==> src/rtl/result_flag_sel_pipe.sv <==
// Result/flag selector feeding a 2-entry valid/ready stage (output + skid register),
// with an architectural status register updated as each word leaves the stage.
module result_flag_sel_pipe #(
    parameter int WIDTH = 8,
    parameter int FLAGW = 4,
    parameter int NSRC  = 4,
    parameter int SELW  = 2
) (
    input  logic                   clk,
    input  logic                   rst_n,
    input  logic [NSRC*WIDTH-1:0]  in_data,
    input  logic [NSRC*FLAGW-1:0]  in_flags,
    input  logic [SELW-1:0]        sel,
    input  logic                   flag_upd,
    input  logic                   in_valid,
    output logic                   in_ready,
    output logic [WIDTH-1:0]       out_data,
    output logic [FLAGW-1:0]       out_flags,
    output logic                   out_valid,
    input  logic                   out_ready,
    output logic [FLAGW-1:0]       status,
    output logic                   sel_err,
    input  logic                   status_clr
);

    logic [WIDTH-1:0] sel_data;
    logic [FLAGW-1:0] sel_flags;
    logic             sel_ok;
    logic             word_upd;

    // Skid entry (_p0) and output entry (_p1)
    logic [WIDTH-1:0] data_p0, data_p1;
    logic [FLAGW-1:0] flags_p0, flags_p1;
    logic             upd_p0, upd_p1;
    logic             vld_p0, vld_p1;

    logic accept_in;
    logic accept_out;

    // Out-of-range selects match no source and yield an all-zero, non-updating word
    always_comb begin
        sel_data  = '0;
        sel_flags = '0;
        sel_ok    = 1'b0;
        for (int k = 0; k < NSRC; k++) begin
            if (sel == SELW'(k)) begin
                sel_data  = in_data[k*WIDTH +: WIDTH];
                sel_flags = in_flags[k*FLAGW +: FLAGW];
                sel_ok    = 1'b1;
            end
        end
        word_upd = flag_upd & sel_ok;
    end

    assign accept_in  = in_valid & ~vld_p0;
    assign accept_out = vld_p1 & out_ready;

    always_ff @(posedge clk) begin
        if (!rst_n) begin
            data_p0  <= '0;
            flags_p0 <= '0;
            upd_p0   <= 1'b0;
            vld_p0   <= 1'b0;
            data_p1  <= '0;
            flags_p1 <= '0;
            upd_p1   <= 1'b0;
            vld_p1   <= 1'b0;
        end else if (!vld_p1 || accept_out) begin
            if (vld_p0) begin
                data_p1  <= data_p0;
                flags_p1 <= flags_p0;
                upd_p1   <= upd_p0;
                vld_p1   <= 1'b1;
                vld_p0   <= 1'b0;
            end else if (accept_in) begin
                data_p1  <= sel_data;
                flags_p1 <= sel_flags;
                upd_p1   <= word_upd;
                vld_p1   <= 1'b1;
            end else begin
                vld_p1   <= 1'b0;
            end
        end else if (accept_in) begin
            data_p0  <= sel_data;
            flags_p0 <= sel_flags;
            upd_p0   <= word_upd;
            vld_p0   <= 1'b1;
        end
    end

    // Clear outranks both the flag update and the out-of-range set
    always_ff @(posedge clk) begin
        if (!rst_n) begin
            status  <= '0;
            sel_err <= 1'b0;
        end else if (status_clr) begin
            status  <= '0;
            sel_err <= 1'b0;
        end else begin
            if (accept_out && upd_p1)
                status <= flags_p1;
            if (accept_in && !sel_ok)
                sel_err <= 1'b1;
        end
    end

    assign in_ready  = ~vld_p0;
    assign out_data  = data_p1;
    assign out_flags = flags_p1;
    assign out_valid = vld_p1;

endmodule

==> config.mk <==
export PLATFORM = ihp-sg13g2
export DESIGN_NAME = result_flag_sel_pipe
export DESIGN_NICKNAME = d
export VERILOG_FILES = /design/src/rtl/result_flag_sel_pipe.sv
export SDC_FILE = /design/constraint.sdc
export NUM_CORES = 1
export LEC_CHECK = 0
export ABC_CLOCK_PERIOD_IN_PS = 1000
export BUFFER_PORTS_ARGS = -buffer_cell sg13g2_buf_2
export CORE_MARGIN = 20
export CORE_UTILIZATION = 50
export DETAILED_ROUTE_END_ITERATION = 10
export PLACE_DENSITY_LB_ADDON = 0.15
export SLEW_MARGIN = 5
export SYNTH_ARGS = -nofsm -noshare
export SYNTH_HDL_FRONTEND = slang
export SYNTH_SLANG_ARGS = --single-unit
export TNS_END_PERCENT = 1
==> constraint.sdc <==
create_clock -name clk -period 1 [get_ports clk]
set_clock_uncertainty 0.05 [all_clocks]
set_input_delay 0.05 -clock clk [delete_from_list [all_inputs] [get_ports clk]]
set_output_delay 0.05 -clock clk [all_outputs]
set_load 0.01 [all_outputs]
* Word level (Yosys, flattened, before mapping)
Cells that the tools add are included.
Word-level totals: output and inout bits 19, RAM bits 0, input port bits 56, flip-flop bits (word level) 33, latch bits 0, memories 0, logic and storage cells 50, memory bits (read-only) 0
Operators by class: mux-type cells 20, add/sub/neg operators 0, multiply operators 0, bitwise operators 6, eq/ne operators 3, reduce and logical (&&, ||, !) cells 11, shift-type cells 0, divide/modulo/power cells 0, order comparisons 0
Operators by type and width (number):
- $mux W8 | 6
- $mux W4 | 6
- $mux W1 | 8
- $eq A2 B2 Y1 const B | 2
- $reduce_and A2 Y1 | 2
- $reduce_or A2 Y1 | 2
- $and A1 B1 Y1 | 3
- $not A1 Y1 | 3
- $eq A2 B1 Y1 const B | 1
- $logic_and A1 B1 Y1 | 2
- $logic_not A1 Y1 | 2
- $logic_not A2 Y1 | 1
- $reduce_bool A2 Y1 | 1
- $logic_or A1 B1 Y1 | 1

* Longest topological paths before layout
Gate-level depths: netlist of run 1.
depth in word-level cells 8, depth in mapped cells 5

* Least setup slack after synthesis of run 1
OpenSTA, ideal clock, no wires.
kind register to register, from reg vld_p1 (netlist: out_valid), to reg data_p1[0] (netlist: out_data[0]), arrival 701 ps, required time 812 ps, slack 111 ps, period minus slack after synthesis 889 ps, stages on the path, launching flop included 6, cell sequence dfrbpq_1 -> nor2b_1 -> buf_2 -> buf_4 -> nor3_1 -> a221oi_1
Between the ends: word-level cells in the longest chain between the ends 3, elaborated cells on any way between the ends 4, classes of those cells bitwise: 1; reduce/logical: 3
Ends and longest elaborated chain:
- start, declared | RTL line 35 | logic vld_p0, vld_p1;
- start signal, assigned | RTL line 67 | vld_p1 <= 1'b0;
- start signal, assigned | RTL line 73 | vld_p1 <= 1'b1;
- start signal, assigned | RTL line 79 | vld_p1 <= 1'b1;
- $and A1 B1 Y1 / $logic_not A1 Y1 (equally long branches) | RTL line 56, 68
- $logic_or A1 B1 Y1 * | RTL line 68 | end else if (!vld_p1 || accept_out) begin
- $reduce_and A2 Y1 (no source line) *
- end signal, assigned | RTL line 70 | data_p1 <= data_p0;
- end signal, assigned | RTL line 76 | data_p1 <= sel_data;
- end, declared | RTL line 32 | logic [WIDTH-1:0] data_p0, data_p1;
Mark *: on every way between the ends. The rest lies on a longest branch, timed or not. A chain may end at the register's enable or synchronous reset.

* Worst setup path in the final report of run 1
from reg vld_p1 (netlist: out_valid), to reg flags_p0[0]
Between the ends: word-level cells in the longest chain between the ends 4, elaborated cells on any way between the ends 5, classes of those cells bitwise: 2; reduce/logical: 3
Ends and longest elaborated chain:
- $and A1 B1 Y1 / $logic_not A1 Y1 (equally long branches) | RTL line 56, 68
- $logic_or A1 B1 Y1 * | RTL line 68
- $not A1 Y1 (no source line) *
- $reduce_and A2 Y1 (no source line) *
- end signal, assigned | RTL line 85 | flags_p0 <= sel_flags;
- end, declared | RTL line 33 | logic [FLAGW-1:0] flags_p0, flags_p1;
Marks and branches as above.

==> results of run 1 <==
==> final cells by class <==
type                       instances  share of cell area
tie                               33              0.0525
sequential                        32               0.345
multi-input combinational        111               0.325
timing repair buffer             105               0.218
inverter                          26              0.0311
clock buffer                       9              0.0287
==> metrics by stage <==
| stage | area (sq um) | setup TNS, ps | util |
|---|---|---|---|
| global route | 4560 | -27.7 | 0.700 |
| finish | 4560 | 0 | 0.700 |
| detailed placement | 4360 | 0 | 0.670 |
| global placement | 4360 | 0 | 0.670 |
| floorplan | 3630 | 0 | - |
| CTS | 4540 | 0 | 0.697 |
==> state kept, by name (all words and copies together), names as in the netlist <==
name	flops
out_data	8
upd_p0	1
out_flags	4
upd_p1	1
data_p0	8
flags_p0	4
out_valid	1
status	4
vld_p0	1
==> synthesized netlist by cell type (all sizes together) <==
cell,instances
nand3,2
inv,26
nor3,15
nor2b,6
mux4,12
o21ai,14
dfrbpq,32
a221oi,12
tiehi,1
nand4,12
mux2,5
nand2b,3
nand2,13
buf,15
tielo,1
or2,1
nor2,1
and2,12
a21oi,3
==> power by group through the flow <==
stage	Sequential, uW	Clock [uW]	Combinational [uW]
global placement	1850	0	380
floorplan	1850	0	215
detailed placement	1850	0	385
finish	1830	608	395
global route	1830	679	432
CTS	1830	629	393
==> per-layer routing <==
| layer | vias up | track usage | wire length (um) |
|---|---|---|---|
| Metal1 | 927 | - | - |
| Metal2 | 731 | 0.174 | 3760 |
| Metal3 | 38 | 0.114 | 3410 |
| Metal4 | 3 | 0.00155 | 229 |
| Metal5 | - | 0 | 6 |
==> final timing paths <==
| path | slack [ps] | from | end |
|---|---|---|---|
| worst min register to register | 250 | flags_p0[3] | flags_p0[3] |
| worst max register to register | 70 | out_valid | flags_p0[0] |
| worst max-delay path | 70 | out_valid | flags_p0[0] |
| worst min-delay path | 60 | out_ready | vld_p0 |
==> cells by family (layout without fill, tap and decap cells) <==
| group | count (synthesis) | after routing |
|---|---|---|
| AND/OR/NAND/NOR | 65 | 65 |
| buffers and inverters | 41 | 140 |
| flip-flops | 32 | 32 |
| AO/OA/AOI/OAI | 29 | 29 |
| multiplexers | 17 | 17 |
| other | 2 | 33 |
==> worst reg2reg max path: cells and delay by family, from the launching register on <==
family / cells / stage delay [ps]
AOI/OAI and AO/OA: 2 / 270
DFF: 1 / 200
buffers and inverters: 1 / 180
and+or+nand+nor: 1 / 100
==> timing repair <==
action | 4_1_cts | 5_1_grt
endpoints found under the setup margin | 0 | 17
hold endpoints to repair | 4 | 0
hold buffers | 3 | 0
resized for setup | 0 | 5
==> results.py, run 1 <==
metrics = {
    "setup_path": {
        "path_class": "flop to flop",
        "max_stage_delay_ps": 200,
        "slowest_stage": "dfrbpq_2",
        "reg2regPathDepth": 4,
        "crit_path_frequent_cell": "o21ai_1",
        "crit_family": "compound AO/OA/AOI/OAI gates",
        "crit_required_ps": 1050,
        "worstSetupPathDepth": 4,
        "cp_max_fo": 8,
        "critPathBufInv": 1,
        "crit_arrival_ps": 970,
        "path_cells": "nand2b_2 -> o21ai_1 -> buf_4 -> o21ai_1",
        "end_kind": "flop",
        "critPathLaunchType": "flop",
    },
    "power": {
        "power_uw": 2830,
        "combPwrFrac": 0.140,
        "p_seq_frac": 0.646,
        "p_sw_uw": 485,
        "p_leak_uw": 0.145,
        "p_clk_frac": 0.214,
        "swShare": 0.171,
        "cellPowerDensity_nw_per_um2": 622,
        "max-vdd-ir-drop_mv": 8.19,
        "p_int_uw": 2350,
    },
    "route": {
        "ant_nets": 0,
        "drt_iter0_drc": 73,
        "drt-vias-per-instance": 5.38,
        "wl_um": 7410,
        "drc_errors": 0,
        "vias": 1699,
        "drtPass1Iterations": 4,
        "wl_per_cell_um": 23.5,
    },
    "min_path": {
        "min_path_type": "input port to flop",
        "hold_depth": 3,
    },
    "synthesis": {
        "yosysWarningCount": 1,
        "synth_largest_area_cell": "dfrbpq_1",
        "synth_compound_area_frac": 0.0966,
        "synth-seq-cells": 32,
        "synth_cells": 186,
        "synth_comb_area_leader": "simple AND/OR/NAND/NOR gates",
        "synth_area_sq_um": 3400,
        "synthMuxAreaShare": 0.161,
        "synthTopCellsByArea": "dfrbpq_1, mux4_1, a221oi_1",
        "avgSynthCellArea_sq_um": 18.3,
        "ys_seq_area_frac": 0.461,
        "synth.distinct_cells": 23,
        "synth-simple-area-share": 0.177,
        "synth_top_area_frac": 0.461,
        "synth-xor-area-share": 0,
    },
    "sta": {
        "fin_ws_ps": 72.9,
        "maxSlewViolCount": 0,
        "drv_fanout": 0,
        "max_freq_mhz": 1080,
        "whs_ps": 55.4,
        "setup_viol": 0,
        "period_share": 0.927,
        "worst_pin_slew_ps": 178,
        "finalHoldViolCount": 0,
        "maxSlewHeadroom": 0.929,
        "fin_crit_ps": 927,
    },
    "clock_network": {
        "cts_num_sinks": 32,
        "clkTransAtPathRegs_ps": 40,
        "cts_made_buffers": 9,
        "tritoncts": "done",
        "cts_buffer_depth": 2,
        "cts-root-buf": "buf_4",
        "clock_latency_ps": 220,
        "htreeDepth": 3,
        "cts_setup_buffers": 0,
    },
    "floorplan": {
        "io_pins": 75,
        "start_util": 0.522,
        "std_cell_rows": 21,
        "taps": 0,
        "coreArea_sq_um": 6520,
        "die_h_um": 122,
        "dieArea_sq_um": 15000,
        "die_x_um": 122,
    },
    "finish": {
        "drive_gt1_frac": 0.316,
        "n_antenna_cell": 0,
        "final_common_cell": "buf_2",
        "multi_input_area_sq_um": 1480,
        "fill_cells": 333,
        "final_cell_mix": "buf_2, tiehi, dfrbpq_1",
        "nets": 374,
        "regArea_sq_um": 1570,
        "layout.cells.non_filler": 316,
        "areaGrowthSynthToFinish_pct": 34.0,
    },
    "status": {
        "outcome": "finished, final reports clean",
    },
    "place": {
        "dp_hpwl_um": 6240,
        "pre_cts_slack_ps": 45.4,
        "dp.cells": 304,
        "gp_congestion": 0.614,
        "portBuffers": 73,
    },
    "grt": {
        "track_usage": 0.0704,
        "grt.overflow.total": 0,
        "grt_pass1_wl_um": 11700,
        "antenna_found_initial": 0,
        "grt_max_degree": 9,
        "grt_pass1_vias": 1823,
    },
    "job": {
        "cap_viol_max_count": 0,
    },
}
Note: power is estimated with default switching activity, not from simulation.
==> run 2, diff against run 1 <==
SETUP_SLACK_MARGIN = 0.15   (was default)
==> run 2 against run 1 <==
Compared with the run above:
- largest cell class unchanged
- highest routed layer is now Metal4
- sequential cell count unchanged
- final area up 2.9%
- global-route usage grew 0.23 points
- worst hold slack worse by 47 ps
- critical path type unchanged
- via count rose by 3.1%
- combinational power is 5% higher
- cell count rose by 1.9%
- first-iteration DRC count shrank 4.1%
==> results.py, run 2 (synthesis results as in run 1) <==
metrics = {
    "grt": {
        "grt_max_degree": 9,
        "antenna_found_initial": 0,
        "track_usage": 0.0728,
        "grt.overflow.total": 0,
        "grt_pass1_vias": 1949,
        "grt_pass1_wl_um": 12100,
    },
    "sta": {
        "maxSlewViolCount": 0,
        "drv_fanout": 0,
        "setup_viol": 0,
        "maxSlewHeadroom": 0.936,
        "worst_pin_slew_ps": 162,
        "finalHoldViolCount": 0,
        "fin_crit_ps": 920,
        "period_share": 0.920,
        "rsz0062_at_grt": "yes",
        "max_freq_mhz": 1090,
        "setup_tns_ps": 0,
    },
    "finish": {
        "final_common_cell": "buf_2",
        "nets": 373,
        "drive_gt1_frac": 0.339,
        "fill_cells": 292,
        "final_cell_mix": "buf_2, tiehi, dfrbpq_1",
        "regArea_sq_um": 1570,
        "stdcell_area_sq_um": 4690,
        "multi_input_area_sq_um": 1500,
        "n_antenna_cell": 0,
        "areaGrowthSynthToFinish_pct": 37.9,
    },
    "setup_path": {
        "cp_max_fo": 4,
        "critPathLaunchType": "flop",
        "crit_required_ps": 1030,
        "path_cells": "nor2b_2 -> buf_2 -> buf_1 -> nor3_1 -> a221oi_1",
        "rrSetupSlack_ps": 80,
        "reg2regPathDepth": 5,
        "critical_path.startpoint": "out_valid",
        "crit_end": "out_data[4]",
        "max_stage_delay_ps": 200,
        "end_kind": "flop",
        "slowest_stage": "dfrbpq_2",
        "path_class": "flop to flop",
        "rr_startpoint": "out_valid",
        "crit_arrival_ps": 950,
        "r2r_end": "out_data[4]",
    },
    "clock_network": {
        "clock_latency_ps": 220,
        "cts_num_sinks": 32,
        "cts_made_buffers": 9,
        "htreeDepth": 3,
        "tritoncts": "done",
        "clkTransAtPathRegs_ps": 40,
        "cts-root-buf": "buf_4",
        "cts_buffer_depth": 2,
    },
    "route": {
        "top_layer": "Metal4",
        "vias": 1751,
        "drt-vias-per-instance": 5.44,
        "dr_wl_metal4_um": 144,
        "ant_nets": 0,
        "wl_metal2_um": 3450,
        "wl_per_cell_um": 23.9,
        "drc_errors": 0,
        "drt_iter0_drc": 70,
        "wl_um": 7690,
        "route.metal3.wl_um": 4100,
        "drtPass1Iterations": 4,
    },
    "floorplan": {
        "std_cell_rows": 21,
        "die_h_um": 122,
        "coreArea_sq_um": 6520,
        "dieArea_sq_um": 15000,
        "taps": 0,
        "io_pins": 75,
        "die_x_um": 122,
        "start_util": 0.522,
    },
    "place": {
        "placed_area_sq_um": 4370,
        "portBuffers": 73,
        "dp_hpwl_um": 6320,
        "gp_congestion": 0.619,
    },
    "power": {
        "cellPowerDensity_nw_per_um2": 634,
        "max-vdd-ir-drop_mv": 4.93,
        "p_leak_uw": 0.149,
    },
    "job": {
        "cap_viol_max_count": 0,
    },
    "min_path": {
        "min_path_type": "input port to flop",
    },
    "status": {
        "outcome": "finished, final reports clean",
    },
}
-- run 2: worst min-delay path by stage --
stage	start	to	slack [ps]	cells past startpoint
final	status_clr	status[1]	9	3
after global routing	status_clr	status[1]	20	3
after CTS	status_clr	status[1]	4	3
after detailed placement	flag_upd	upd_p0	200	3
after global placement	flag_upd	upd_p0	190	3
after floorplan	rst_n	data_p0[7]	100	2
-- run 2: final cells by class --
cell class / count / area share
inverter: 26 / 0.0302
multi-input combinational: 111 / 0.319
timing repair buffer: 104 / 0.226
tie: 33 / 0.0511
clock buffer: 16 / 0.0387
sequential: 32 / 0.335
-- run 2: repair_timing --
action                                  in CTS  in global routing
endpoints found under the hold margin        1                  0
pin swaps                                    2                  5
endpoints found under the setup margin      30                 28
gates resized for setup                     10                  7
gates cloned                                 0                  0
hold buffers                                 1                  0
setup buffers                                4                  1
-- run 2: critical path: cells and delay by family (launching register included) --
| kind | cells | cell delay, ps |
|---|---|---|
| DFF | 1 | 200 |
| and+or+nand+nor | 2 | 180 |
| buffers and inverters | 2 | 200 |
| AOI/OAI and AO/OA | 1 | 140 |
-- run 2: per-layer routing --
| layer | GRT usage | up-vias |
|---|---|---|
| Metal3 | 0.132 | 27 |
| Metal2 | 0.162 | 792 |
| Metal4 | 0 | 0 |
| Metal5 | 0 | - |
| Metal1 | - | 932 |
-- run 2: stage by stage --
| stage | util | power [uW] | instances | hold slack [ps] | setup WS [ps] |
|---|---|---|---|---|---|
| final | 0.720 | 2970 | 322 | 8.69 | 80.4 |
| after global routing | 0.720 | 3090 | 322 | 15.8 | 55.1 |
| after CTS | 0.712 | 2980 | 321 | 4.38 | 99.1 |
| after detailed placement | 0.671 | 2240 | 300 | 200 | 36.3 |
| after global placement | 0.671 | 2230 | 300 | 194 | 53.7 |
| after floorplan | - | 2070 | 217 | 101 | 131 |
-- run 2: report_power, final --
group | switching (uW) | internal, uW
Clock | 323 | 407
Sequential | 23.2 | 1810
Combinational | 188 | 225
==> run 3, diff against run 2 <==
ABC_AREA = 1   (was default)
==> run 3 against run 2 <==
Compared with the run above:
- the flow now finishes with violations (setup timing)
- critical path type unchanged
- combinational power increased by 14%
- worst hold slack improved by 74 ps
- non-clock buffer count increased by 23
- synthesized area increased by 8.3%
- critical path depth increased by 2
- sequential power about the same
- clock power decreased by 1%
==> results.py, run 3 <==
metrics = {
    "status": {
        "violations": "setup timing",
        "outcome": "finished with violations",
    },
    "min_path": {
        "min_path_type": "input port to flop",
    },
    "finish": {
        "drive_gt1_frac": 0.291,
        "final_common_cell": "buf_2",
        "areaGrowthSynthToFinish_pct": 39.2,
        "n_antenna_cell": 0,
        "fill_cells": 349,
        "nets": 470,
        "layout.cells.non_filler": 419,
        "final_cell_mix": "buf_2, buf_1, nand2_1",
    },
    "synthesis": {
        "synth-seq-cells": 32,
        "synth_area_sq_um": 3680,
        "synthMostInstantiatedCell": "nand2_1",
        "avgSynthCellArea_sq_um": 13.8,
        "synth.distinct_cells": 21,
        "synth_largest_area_cell": "dfrbpq_1",
        "ys_top_cells_by_count": "nand2_1, a21oi_1, nand3_1, nor2b_1, dfrbpq_1",
        "synthTopCellsByArea": "dfrbpq_1, a21oi_1, nand3_1",
        "synth_top_area_frac": 0.426,
        "yosysWarningCount": 1,
        "synth_cells": 266,
        "synth-main-ff-cell": "dfrbpq_1",
        "ys_seq_area_frac": 0.426,
    },
    "grt": {
        "grt_max_degree": 9,
        "track_usage": 0.0727,
        "grt_pass1_wl_um": 12700,
        "grt_pass1_vias": 2053,
        "antenna_found_initial": 0,
        "grt.overflow.total": 0,
    },
    "clock_network": {
        "tritoncts": "done",
        "cts-root-buf": "buf_4",
        "clkTransAtPathRegs_ps": 40,
        "clock_latency_ps": 220,
        "cts_made_buffers": 9,
        "cts_buffer_depth": 2,
        "htreeDepth": 3,
        "cts_num_sinks": 32,
    },
    "place": {
        "pre_cts_slack_ps": 15.7,
        "dp_hpwl_um": 6520,
        "dp.cells": 381,
        "gp_congestion": 0.518,
        "portBuffers": 73,
    },
    "power": {
        "p_leak_uw": 0.132,
        "p_seq_frac": 0.606,
        "swShare": 0.188,
        "p_clk_frac": 0.238,
        "p_sw_uw": 569,
        "cellPowerDensity_nw_per_um2": 591,
        "max-vdd-ir-drop_mv": 3.09,
        "p_int_uw": 2460,
        "combPwrFrac": 0.156,
    },
    "floorplan": {
        "start_util": 0.543,
        "taps": 0,
        "die_x_um": 126,
        "io_pins": 75,
        "dieArea_sq_um": 15800,
        "std_cell_rows": 21,
        "coreArea_sq_um": 6780,
        "die_h_um": 126,
    },
    "route": {
        "drt_iter0_drc": 92,
        "drtPass1Iterations": 4,
        "wl_um": 8350,
        "wl_per_cell_um": 19.9,
        "ant_nets": 0,
        "drc_errors": 0,
        "route.metal3.wl_um": 2870,
        "wl_metal2_um": 5220,
        "top_layer": "Metal4",
        "vias": 2066,
        "dr_wl_metal4_um": 263,
        "drt-vias-per-instance": 4.93,
    },
    "sta": {
        "maxSlewHeadroom": 0.927,
        "fin_crit_ps": 1030,
        "maxSlewViolCount": 0,
        "drv_fanout": 0,
        "period_share": 1.03,
        "setup_viol": 1,
        "finalHoldViolCount": 0,
        "max_freq_mhz": 975,
        "rsz0062_at_grt": "yes",
        "fin_ws_ps": -25.2,
        "worst_pin_slew_ps": 182,
    },
    "setup_path": {
        "critPathLaunchType": "flop",
        "crit_path_frequent_cell": "nor2b_1",
        "path_cells": "nand2_2 -> buf_1 -> nand2b_2 -> buf_2 -> a21oi_1 -> nor2b_1 -> nor2b_1",
        "path_class": "flop to flop",
        "end_kind": "flop",
        "cp_max_fo": 5,
        "rrSetupSlack_ps": -30,
        "max_stage_delay_ps": 190,
        "crit_arrival_ps": 1080,
        "crit_required_ps": 1050,
        "slowest_stage": "dfrbpq_2",
    },
    "job": {
        "cap_viol_max_count": 0,
    },
}
run 3: worst max-delay path: cells and delay by family (launching register included):
kind            cells  cell delay (ps)
compound gates      1              100
flops               1              190
simple gates        4              340
buf+inv             2              230
run 3: final cells by class:
class | count | area, sq um | area share
repair buffers | 127 | 1290 | 0.252
tie cells | 33 | 240 | 0.0467
flip-flops and latches | 32 | 1570 | 0.306
multi-input cells | 191 | 1730 | 0.337
clock buffers | 16 | 181 | 0.0354
inverters | 20 | 116 | 0.0226
run 3: power groups by stage:
stage / registers (uW) / clock network [uW] / logic (uW)
floorplan: 1860 / 0 / 251
global placement: 1850 / 0 / 408
detailed placement: 1860 / 0 / 413
CTS: 1840 / 737 / 430
global route: 1840 / 796 / 525
finish: 1840 / 721 / 472
run 3: kinds of logic after synthesis:
logic type | count (synthesis) | share of synthesized area
AND/OR/NAND/NOR | 129 | 0.296
AO/OA/AOI/OAI | 62 | 0.163
buffers and inverters | 41 | 0.112
flip-flops | 32 | 0.426
other | 2 | 0.00394
run 3: through the flow:
stage	cell area, sq um	hold WS [ps]	util	total power, uW	setup TNS (ps)
after global routing	5130	79.4	0.756	3160	-158
final	5130	83.1	0.756	3030	-25.2
after CTS	4910	-16.3	0.724	3000	0
after floorplan	3910	87.1	-	2110	0
after detailed placement	4610	205	0.680	2270	0
after global placement	4610	203	0.680	2260	0
run 3: final timing paths:
check,startpoint,to,cells past startpoint
max reg2reg,out_valid,out_flags[2],7
min,in_valid,vld_p0,4
min reg2reg,upd_p1,upd_p1,2
max,out_valid,out_flags[2],7
run 3: what timing repair did:
item | CTS | global route
gates cloned | 0 | 0
setup buffers | 12 | 6
hold endpoints to repair | 8 | 3
pin swaps | 2 | 10
setup endpoints to repair | 26 | 32
hold buffers | 2 | 2
gates resized for setup | 1 | 23
run 3: layer usage:
metal / up-vias / global-route usage
Metal1: 1164 / -
Metal2: 866 / 0.212
Metal3: 36 / 0.0932
Metal4: 0 / 0.00119
Metal5: - / 0
